===== src/rtl/param_bus_datapath.sv =====
// param_bus_datapath
//   Single-bus CPU datapath: NUM_REGS x WIDTH register file, PC, IR, MAR, MDR,
//   Y, HI, LO and a 2*WIDTH Z register fed by an ALU. The ALU has single-cycle ops
//   and iterative signed MUL/DIV (one bit per cycle, WIDTH cycles).
//
// Ports
//   Clock, Clear                 rising-edge clock, asynchronous active-low reset
//   Rout / Rin                   general-register bus drive / load enables (one bit per register)
//   HIout..MDRout                bus drive selects; priority R0..R(N-1), HI, LO, Zhigh, Zlow, PC, MDR
//   HIin..Yin                    load-from-bus enables, all sampled on the rising edge
//   IncPC                        PC <= PC + PC_STEP (PCin wins when both are set)
//   Read, Mdatain                MDR source select and memory read data
//   Op, Start                    ALU operation and strobe (A = Y, B = bus)
//   Busy, Done                   MUL/DIV running; one-cycle pulse after Z is written
//   BusErr                       two or more bus sources selected
//   BusOut, MAR_q, IR_q          bus value, MAR and IR contents
//   o_alu_state                  ALU FSM state (0 = IDLE, 1 = RUN)
//
// Handshake: Start is accepted on any rising edge where Busy=0 (including the
// cycle where Done is high) and ignored while Busy=1. Done is high for exactly
// one cycle following the edge that wrote Z.
module param_bus_datapath #(
  parameter int WIDTH    = 32,
  parameter int NUM_REGS = 16,
  parameter int ZERO_R0  = 0,
  parameter int PC_STEP  = 1
) (
  input  logic                Clock,
  input  logic                Clear,
  input  logic [NUM_REGS-1:0] Rout,
  input  logic [NUM_REGS-1:0] Rin,
  input  logic                HIout,
  input  logic                LOout,
  input  logic                Zhighout,
  input  logic                Zlowout,
  input  logic                PCout,
  input  logic                MDRout,
  input  logic                HIin,
  input  logic                LOin,
  input  logic                PCin,
  input  logic                MDRin,
  input  logic                MARin,
  input  logic                IRin,
  input  logic                Yin,
  input  logic                IncPC,
  input  logic                Read,
  input  logic [WIDTH-1:0]    Mdatain,
  input  logic [3:0]          Op,
  input  logic                Start,
  output logic                Busy,
  output logic                Done,
  output logic                BusErr,
  output logic [WIDTH-1:0]    BusOut,
  output logic [WIDTH-1:0]    MAR_q,
  output logic [WIDTH-1:0]    IR_q,
  output logic                o_alu_state
);

  localparam int SW = $clog2(WIDTH);
  localparam int CW = $clog2(WIDTH);
  localparam logic [WIDTH-1:0] PC_INC = WIDTH'(PC_STEP);
  localparam logic [3:0] OP_MUL = 4'd11;
  localparam logic [3:0] OP_DIV = 4'd12;

  typedef enum logic { S_IDLE = 1'b0, S_RUN = 1'b1 } alu_state_t;

  logic [WIDTH-1:0] r_regs [NUM_REGS];
  logic [WIDTH-1:0] r_pc, r_ir, r_mar, r_mdr, r_y, r_hi, r_lo, r_zhi, r_zlo;

  alu_state_t         r_state;
  logic [CW-1:0]      r_cnt;
  logic [2*WIDTH-1:0] r_acc;     // MUL: {partial product hi, multiplier}; DIV: {remainder, quotient}
  logic [WIDTH-1:0]   r_mc;      // multiplicand / divisor magnitude
  logic [WIDTH-1:0]   r_a;       // original dividend, returned as Zhigh on divide by zero
  logic               r_is_div, r_neg_q, r_neg_r, r_div0, r_done;

  logic [WIDTH-1:0]          w_bus, w_res, w_a_mag, w_b_mag;
  logic [NUM_REGS+5:0]       w_src;
  logic [SW-1:0]             w_sh;
  logic [WIDTH:0]            w_sum, w_shift, w_trial;
  logic [2*WIDTH-1:0]        w_mul_next, w_div_next, w_next, w_prod;
  logic [WIDTH-1:0]          w_quo, w_rem;

  // Bus mux: later assignments override earlier ones, so R0 ends up highest priority.
  always_comb begin
    w_bus = '0;
    if (MDRout)   w_bus = r_mdr;
    if (PCout)    w_bus = r_pc;
    if (Zlowout)  w_bus = r_zlo;
    if (Zhighout) w_bus = r_zhi;
    if (LOout)    w_bus = r_lo;
    if (HIout)    w_bus = r_hi;
    for (int i = NUM_REGS - 1; i >= 0; i--) begin
      if (Rout[i]) w_bus = ((ZERO_R0 != 0) && (i == 0)) ? '0 : r_regs[i];
    end
  end

  assign w_src  = {MDRout, PCout, Zlowout, Zhighout, LOout, HIout, Rout};
  assign BusErr = ($countones(w_src) > 1);
  assign BusOut = w_bus;
  assign MAR_q  = r_mar;
  assign IR_q   = r_ir;
  assign Busy   = (r_state == S_RUN);
  assign Done   = r_done;
  assign o_alu_state = r_state;

  // Single-cycle ALU
  assign w_sh = w_bus[SW-1:0];
  always_comb begin
    w_res = '0;
    case (Op)
      4'd0:    w_res = r_y + w_bus;
      4'd1:    w_res = r_y - w_bus;
      4'd2:    w_res = r_y & w_bus;
      4'd3:    w_res = r_y | w_bus;
      4'd4:    w_res = r_y >> w_sh;
      4'd5:    w_res = $signed(r_y) >>> w_sh;
      4'd6:    w_res = r_y << w_sh;
      4'd7:    w_res = (r_y >> w_sh) | (r_y << (WIDTH - w_sh));  // shift by WIDTH yields 0
      4'd8:    w_res = (r_y << w_sh) | (r_y >> (WIDTH - w_sh));
      4'd9:    w_res = -w_bus;
      4'd10:   w_res = ~w_bus;
      default: w_res = '0;
    endcase
  end

  // Iterative MUL/DIV work on magnitudes; signs are restored when Z is written.
  assign w_a_mag = r_y[WIDTH-1]   ? -r_y   : r_y;
  assign w_b_mag = w_bus[WIDTH-1] ? -w_bus : w_bus;

  // Shift-add multiply step
  assign w_sum      = {1'b0, r_acc[2*WIDTH-1:WIDTH]} + (r_acc[0] ? {1'b0, r_mc} : '0);
  assign w_mul_next = {w_sum, r_acc[WIDTH-1:1]};

  // Restoring divide step: shift in next dividend bit, subtract if it fits
  assign w_shift    = {r_acc[2*WIDTH-1:WIDTH], r_acc[WIDTH-1]};
  assign w_trial    = w_shift - {1'b0, r_mc};
  assign w_div_next = w_trial[WIDTH] ? {w_shift[WIDTH-1:0], r_acc[WIDTH-2:0], 1'b0}
                                     : {w_trial[WIDTH-1:0], r_acc[WIDTH-2:0], 1'b1};

  assign w_next = r_is_div ? w_div_next : w_mul_next;
  assign w_prod = r_neg_q ? -w_next : w_next;
  assign w_quo  = r_neg_q ? -w_next[WIDTH-1:0] : w_next[WIDTH-1:0];
  assign w_rem  = r_neg_r ? -w_next[2*WIDTH-1:WIDTH] : w_next[2*WIDTH-1:WIDTH];

  // Register file and bus-loaded registers
  always_ff @(posedge Clock or negedge Clear) begin
    if (!Clear) begin
      for (int i = 0; i < NUM_REGS; i++) r_regs[i] <= '0;
      r_pc  <= '0;
      r_ir  <= '0;
      r_mar <= '0;
      r_mdr <= '0;
      r_y   <= '0;
      r_hi  <= '0;
      r_lo  <= '0;
    end else begin
      for (int i = 0; i < NUM_REGS; i++) begin
        if (Rin[i] && !((ZERO_R0 != 0) && (i == 0))) r_regs[i] <= w_bus;
      end
      if (PCin)       r_pc <= w_bus;
      else if (IncPC) r_pc <= r_pc + PC_INC;
      if (MDRin) r_mdr <= Read ? Mdatain : w_bus;
      if (MARin) r_mar <= w_bus;
      if (IRin)  r_ir  <= w_bus;
      if (Yin)   r_y   <= w_bus;
      if (HIin)  r_hi  <= w_bus;
      if (LOin)  r_lo  <= w_bus;
    end
  end

  // ALU FSM and Z
  always_ff @(posedge Clock or negedge Clear) begin
    if (!Clear) begin
      r_state  <= S_IDLE;
      r_cnt    <= '0;
      r_acc    <= '0;
      r_mc     <= '0;
      r_a      <= '0;
      r_is_div <= 1'b0;
      r_neg_q  <= 1'b0;
      r_neg_r  <= 1'b0;
      r_div0   <= 1'b0;
      r_done   <= 1'b0;
      r_zhi    <= '0;
      r_zlo    <= '0;
    end else begin
      r_done <= 1'b0;
      case (r_state)
        S_IDLE: begin
          if (Start) begin
            if (Op == OP_MUL || Op == OP_DIV) begin
              r_state  <= S_RUN;
              r_cnt    <= '0;
              r_is_div <= (Op == OP_DIV);
              r_neg_q  <= r_y[WIDTH-1] ^ w_bus[WIDTH-1];
              r_neg_r  <= r_y[WIDTH-1];
              r_div0   <= (w_bus == '0);
              r_a      <= r_y;
              if (Op == OP_MUL) begin
                r_acc <= {{WIDTH{1'b0}}, w_b_mag};
                r_mc  <= w_a_mag;
              end else begin
                r_acc <= {{WIDTH{1'b0}}, w_a_mag};
                r_mc  <= w_b_mag;
              end
            end else begin
              r_zhi  <= '0;
              r_zlo  <= w_res;
              r_done <= 1'b1;
            end
          end
        end
        S_RUN: begin
          r_acc <= w_next;
          r_cnt <= r_cnt + 1'b1;
          if (r_cnt == CW'(WIDTH - 1)) begin
            r_state <= S_IDLE;
            r_done  <= 1'b1;
            if (!r_is_div) begin
              {r_zhi, r_zlo} <= w_prod;
            end else if (r_div0) begin
              r_zhi <= r_a;
              r_zlo <= '1;
            end else begin
              r_zhi <= w_rem;
              r_zlo <= w_quo;
            end
          end
        end
        default: r_state <= S_IDLE;
      endcase
    end
  end

endmodule


===== config.mk =====
export PLATFORM = asap7
export DESIGN_NAME = param_bus_datapath
export DESIGN_NICKNAME = d
export VERILOG_FILES = /design/src/rtl/param_bus_datapath.sv
export SDC_FILE = /design/constraint.sdc
export NUM_CORES = 2
export LEC_CHECK = 0
export BUFFER_PORTS_ARGS = -buffer_cell BUFx4_ASAP7_75t_R
export CORE_MARGIN = 3
export CORE_UTILIZATION = 58
export CORNER = WC
export CTS_BUF_LIST = BUFx2_ASAP7_75t_R BUFx4_ASAP7_75t_R BUFx8_ASAP7_75t_R
export DETAILED_ROUTE_END_ITERATION = 12
export GPL_TIMING_DRIVEN = 0
export HOLD_SLACK_MARGIN = 6.0
export PLACE_DENSITY = 0.85
export SETUP_SLACK_MARGIN = 5.0
export SLEW_MARGIN = 20
export SYNTH_ARGS = -nofsm -noshare
export SYNTH_HDL_FRONTEND = slang
export SYNTH_SLANG_ARGS = --single-unit

===== constraint.sdc =====
# times in ps, capacitances in fF
create_clock -name Clock -period 1589 [get_ports Clock]
set_clock_uncertainty 20 [all_clocks]
set_input_delay 158.9 -clock Clock [delete_from_list [all_inputs] [get_ports Clock]]
set_output_delay 158.9 -clock Clock [all_outputs]
set_load 1 [all_outputs]

# Yosys cells after proc, flatten, opt, wreduce, memory -nomap -nowiden
# Cells that the tools add are included.
# totals
word_cells	167
register_bits	939
# op_classes
magnitude_cmp	1
bitwise	7
muxes	62
eq_ne	17
reduce_logical	7
addsub	33
n_shift	5
# op_table
op	n
$mux W32	42
$pmux W32 S11	1
$mux W64	5
$neg A32 Y32	4
$pmux W32 S2	2
$pmux W64 S2	1
$or A32 B32 Y32	3
$neg A64 Y64	1
$add A32 B32 Y33	1
$sub A33 B32 Y33	1
$add A32 B1 Y32 const B	1
$add A32 B32 Y32	1
$and A32 B32 Y32	1
$logic_not A32 Y1	1
$not A32 Y32	1
$shl A32 B32 Y32	1
$shl A32 B5 Y32	1
$shr A32 B32 Y32	1
$shr A32 B5 Y32	1
$sshr A32 B5 Y32	1
$sub A32 B32 Y32	1
$add A1 B1 Y2	11
$eq A4 B4 Y1 const B	5
$eq A4 B3 Y1 const B	4
24 further kinds	40

# Longest topological paths before layout
# depth
word_depth	29
mapped_depth	35

# Worst setup path before layout
# OpenSTA, ideal clock, no wires.
# synth_path
path_kind	register -> register
start	register r_acc[0]
end	register r_zhi[31]
synth_period_minus_slack_ps	1813.0
t_arrival_ps	1781.0
setup_ps	11.9
required_time_ps	1557.1
stages_incl_launch_ff	36
slack_ps	-224.0
path_cell_list	DFFASRHQNx1 BUFx2 BUFx2 BUFx2 BUFx2 BUFx2 BUFx2 BUFx2 BUFx2 BUFx2 OR2x2 FAx1 FAx1 OA21x2 OA21x2 OA21x2 OA21x2 OR5x1 AO21x1 AO21x1 AO21x1 AO21x1 AO221x1 OA211x2 AO21x1 AO221x1 OA211x2 XNOR2x2 AO21x1 AND4x1 AND3x1 AND3x1 AO21x1 XOR2x2 AO32x1 AO21x1
# synth_between
elab_chain_len	9
word_cells_on_any_way	12
# synth_lines
element	line	text
from (decl)	72	logic [2*WIDTH-1:0] r_acc;
from (signal assigned)	201	r_acc <= {{WIDTH{1'b0}}, w_b_mag};
from (signal assigned)	204	r_acc <= {{WIDTH{1'b0}}, w_a_mag};
from (signal assigned)	215	r_acc <= w_next;
$mux W32	132	assign w_sum = {1'b0, r_acc[2*WIDTH-1:WIDTH]} + (r_acc[0] ? {1'b0, r_mc} : '0);
$add A32 B32 Y33	132	
$mux W64 *	141	assign w_next = r_is_div ? w_div_next : w_mul_next;
$neg A32 Y32	144	assign w_rem = r_neg_r ? -w_next[2*WIDTH-1:WIDTH] : w_next[2*WIDTH-1:WIDTH];
$mux W32	144	
$mux W32	222	end else if (r_div0) begin
$mux W32 *	220	if (!r_is_div) begin
$mux W32 *	217	if (r_cnt == CW'(WIDTH - 1)) begin
$pmux W32 S2 *	189	case (r_state)
to (signal assigned)	221	{r_zhi, r_zlo} <= w_prod;
to (signal assigned)	223	r_zhi <= r_a;
to (signal assigned)	226	r_zhi <= w_rem;
to (decl)	68	logic [WIDTH-1:0] r_pc, r_ir, r_mar, r_mdr, r_y, r_hi, r_lo, r_zhi, r_zlo;
# Every way passes the cells marked *; elsewhere a longest branch is shown, timed or not. The select of a mux whose other input is x is not followed.
# A chain may end at the register's enable or synchronous reset.

# Final worst setup path
# layout_path
start	input port MDRout
end	register r_zlo[24]
# layout_between
elab_chain_len	29
word_cells_on_any_way	40
# layout_lines
element	line	text
from (decl)	37	input logic MDRout,
$mux W32 *	87	if (MDRout) w_bus = r_mdr;
$mux W32 *	88	if (PCout) w_bus = r_pc;
$mux W32 *	89	if (Zlowout) w_bus = r_zlo;
$mux W32 *	90	if (Zhighout) w_bus = r_zhi;
$mux W32 *	91	if (LOout) w_bus = r_lo;
$mux W32 *	92	if (HIout) w_bus = r_hi;
$mux W32 * (16 in series)	94	if (Rout[i]) w_bus = ((ZERO_R0 != 0) && (i == 0)) ? '0 : r_regs[i];
$sub A6 B5 Y7	119, 120	
$shr A32 B32 Y32 or $shl A32 B32 Y32 (tied branches)	120, 119	
$or A32 B32 Y32, on equally long branches	120, 119	
$pmux W32 S11 *	111	case (Op)
$mux W32 *	192	if (Op == OP_MUL || Op == OP_DIV) begin
$mux W32 *	191	if (Start) begin
$pmux W32 S2 *	189	
to (signal assigned)	209	r_zlo <= w_res;
to (signal assigned)	221	
to (signal assigned)	227	r_zlo <= w_quo;
to (decl)	68	
# Marks and branches as above.

==> metrics.txt <==
fin crit share=99.55%; Die Y-Extent=48.35 microns; FFs w/ async S/R, synth=100.0%; die width=48.35 microns; Main synth FF type=DFFASRHQNx1; Commonest cells post-synth=AO21x1 (976), DFFASRHQNx1 (938), OA21x2 (807), NAND2x1 (785), BUFx2 (722); Yosys top cell area share=34.18%; routed via count=92628; synth unique cells=49; XOR/XNOR Fraction of Synth Area=under 10%; Nets=9302; Largest Register=r_regs; # diodes=0; compound-cell area share of the yosys netlist=31.53%; minimum clock period=1582 ps; Root Driver=BUFx8; pwr dens=about 2700 nW/um^2; setup slack, reg-to-reg=14 ps; layout cell share with drive strength beyond 1=36.76%; CP Max Fanout=14; Post-Place Cell Area=1119 sq um; core area=1770 sq um; Yosys warning total=1; unrepaired setup endpoints after global routing=no; Critical R2R Capture=r_zlo[24]; hpwl dp=29110 microns; dominant cell type by area after synthesis=DFFASRHQNx1; DRC=0; latest clock arrival within the worst-skew pair=between 150 and 200 ps; detailed-route wire length=38010 microns; combinational family with the most area after synthesis=compound AO/OA/AOI/OAI gates; Reg-to-Reg Start=r_pc[0]; Worst Path Arrival=1679 ps; drt first-iter violations=between 3000 and 4000; slowest stage cell, crit path=OR4x1; num rows=between 150 and 200; Placer Congestion=0.7937; most common cell in the netlist=AO21x1; Slew HR=23.70%; syn_area_per_cell=0.1312 sq um; Final Hold Fails=0; grt total ovfl=0; sequential cell area fraction in the yosys report=34.18%; Setup CP Type=input port to flip-flop; Design Power=approximately 3.1 mW; number of max-cap violations=0; Seq cells post-synth=938; Top Registers=r_regs: 512 flops, r_acc: 64 flops; first-pass GRT wire length=51830 microns; r2r worst-path depth=31; placed cell count=9436; Ports=between 150 and 200; Routed WL per cell=3.923 microns; simple-gate portion of the synthesized area=21.50%; Post-Layout Cell Count=between 9000 and 10000; adder-cell share of the synthesized area=0.5957%; Synth Instances=roughly 7900; worst endpoint required time=1686 ps; CTS Buf Count=113; vias in the first global route=77065; Least-Margin Pin Slew=244.2 ps; CP most frequent cell=AO21x1; post-route cell area=1152 sq um; Initial Utilization=58.79%; M4 WL=9202 microns; Clock Sinks=938; Fmax=632.1 MHz; die area=2338 sq um; outcome=finished clean; Max stage delay on crit path=75 ps; Clock Tree Buf Depth=3; CTS tree=done; setup violators final=0; Leakage=11190 nW; Crit. End Element=flip-flop; Min-Delay Path Class=input port to async pin; synth top area cells=DFFASRHQNx1 (34%), AO21x1 (8.2%), OA21x2 (7.9%), NAND2x1 (6.6%), BUFx2 (5.1%); pin count of the biggest net entering global routing=81; H-Tree Depth=3; clock-pin slew on the worst setup and hold paths=23 ps; Largest register FFs=just over 500; max-slew violations=0; vias per inst=9.561; Max VDD drop=~0.0017 V; cell area after synthesis=1040 sq um; M3 Routed Length=16260 microns; M2 Wirelength=9142 microns; input/output buffers=roughly 170; Pre-Repair DR Iteration Count=6; DRT antenna net count=0; overall fraction of global-route tracks in use=18.50%; Worst setup SP type=input port; Synth-to-Final Area Change=10.76%
==> cell usage in the layout, fill, tap and decap left out, types with 18 or more instances in the layout <==
cell and n:
OA222x2 43, AND5x1 18, DFFASRHQNx1 938, OAI21x1 107
AO221x1 193, AND3x1 252, BUFx2 762, XOR2x2 40
OR3x1 252, INVx1 435, AO22x1 30, AND2x2 403
TIEHIx1 938, XNOR2x2 288, AO31x2 32, BUFx4 166
NAND2x1 785, OR2x2 205, OA31x2 52, OA21x2 807
AO21x1 971, BUFx8 152, OA22x2 20, INVx2 31
AOI221x1 20, AND4x1 65, OR4x1 49, OAI22x1 74
AOI21x1 181, NOR2x1 436, MAJx2 27, AOI211x1 24
AO32x1 48, OA211x2 286
==> critical path, delay by kind of cell <==
family,cells,cell delay [ps]
buffers and inverters,7,231
AO/OA/AOI/OAI,14,638
AND/OR/NAND/NOR,10,473
adder cells (fa/ha/maj),2,99
XOR/XNOR,1,56
==> repair_timing <==
action	4_1_cts	5_1_grt
setup endpoints to repair	34	17
resized for setup	13	8
gates cloned	0	2
pin swaps	28	27
setup buffers	31	15
hold buffers	3	0
hold endpoints to repair	46	0
==> per-stage QoR <==
stage	setup TNS (ps)	utilization (%)	hold WS, ps	setup WS [ps]
6_report	0	65.12	37.28	7.094
5_1_grt	0	65.12	27.58	2.679
4_1_cts	0	65.06	27.19	8.516
3_5_place_dp	-8990	63.22	62.87	-408.9
3_3_place_gp	-134704	62.91	62.23	-391.6
2_1_floorplan	-8.253	-	58.08	-6.307
==> how the worst max path moves through the flow <==
stage	from	end	slack [ps]	depth (start not counted)
finish	MDRout	r_zlo[24]	7	34
CTS	Zlowout	BusOut[31]	9	23
detailed placement	MDRout	r_zlo[24]	-409	35
global route	r_mdr[0]	r_zlo[24]	3	31
global placement	MDRout	r_zlo[24]	-392	35
floorplan	MDRout	r_zlo[24]	-6	34
==> layer usage <==
metal | GRT usage, % | part of all wire (%) | up-vias
M6 | 1.036 | 1.3 | 38
M3 | 33.61 | 43 | 12526
M7 | 0.3874 | 0.30 | -
M2 | 36.50 | 24 | 48180
M5 | 7.754 | 7.3 | 374
M1 | - | - | 29344
M4 | 13.30 | 24 | 2166
==> logic make-up (layout without fill, tap and decap cells) <==
family / Yosys count / count (layout)
xor+xnor: 333 / 333
other cells: 1 / 938
fa+ha+maj: 40 / 40
simple gates: 2508 / 2508
buf+inv: 1177 / 1609
flops: 938 / 938
compound gates: 2934 / 2934
==> cell type report <==
| type | count | area, sq um |
|---|---|---|
| Clock inverter | 36 | 2.683 |
| Timing Repair Buffer | 231 | 26.48 |
| Tie cell | 938 | 41.03 |
| Fill cell | 8649 | 617.3 |
| Buffer | 721 | 55.10 |
| Tap cell | 388 | 11.31 |
| Inverter | 445 | 20.03 |
| Sequential cell | 938 | 355.6 |
| Multi-Input combinational cell | 5815 | 611.8 |
| Clock buffer | 176 | 28.24 |
==> power breakdown <==
part	internal, mW	total, mW	switching, mW
clock network	0.268	0.479	0.210
logic	0.880	1.82	0.932
registers	0.650	0.756	0.103
total	1.80	3.05	1.25
Note: power is estimated with default switching activity, not from simulation.
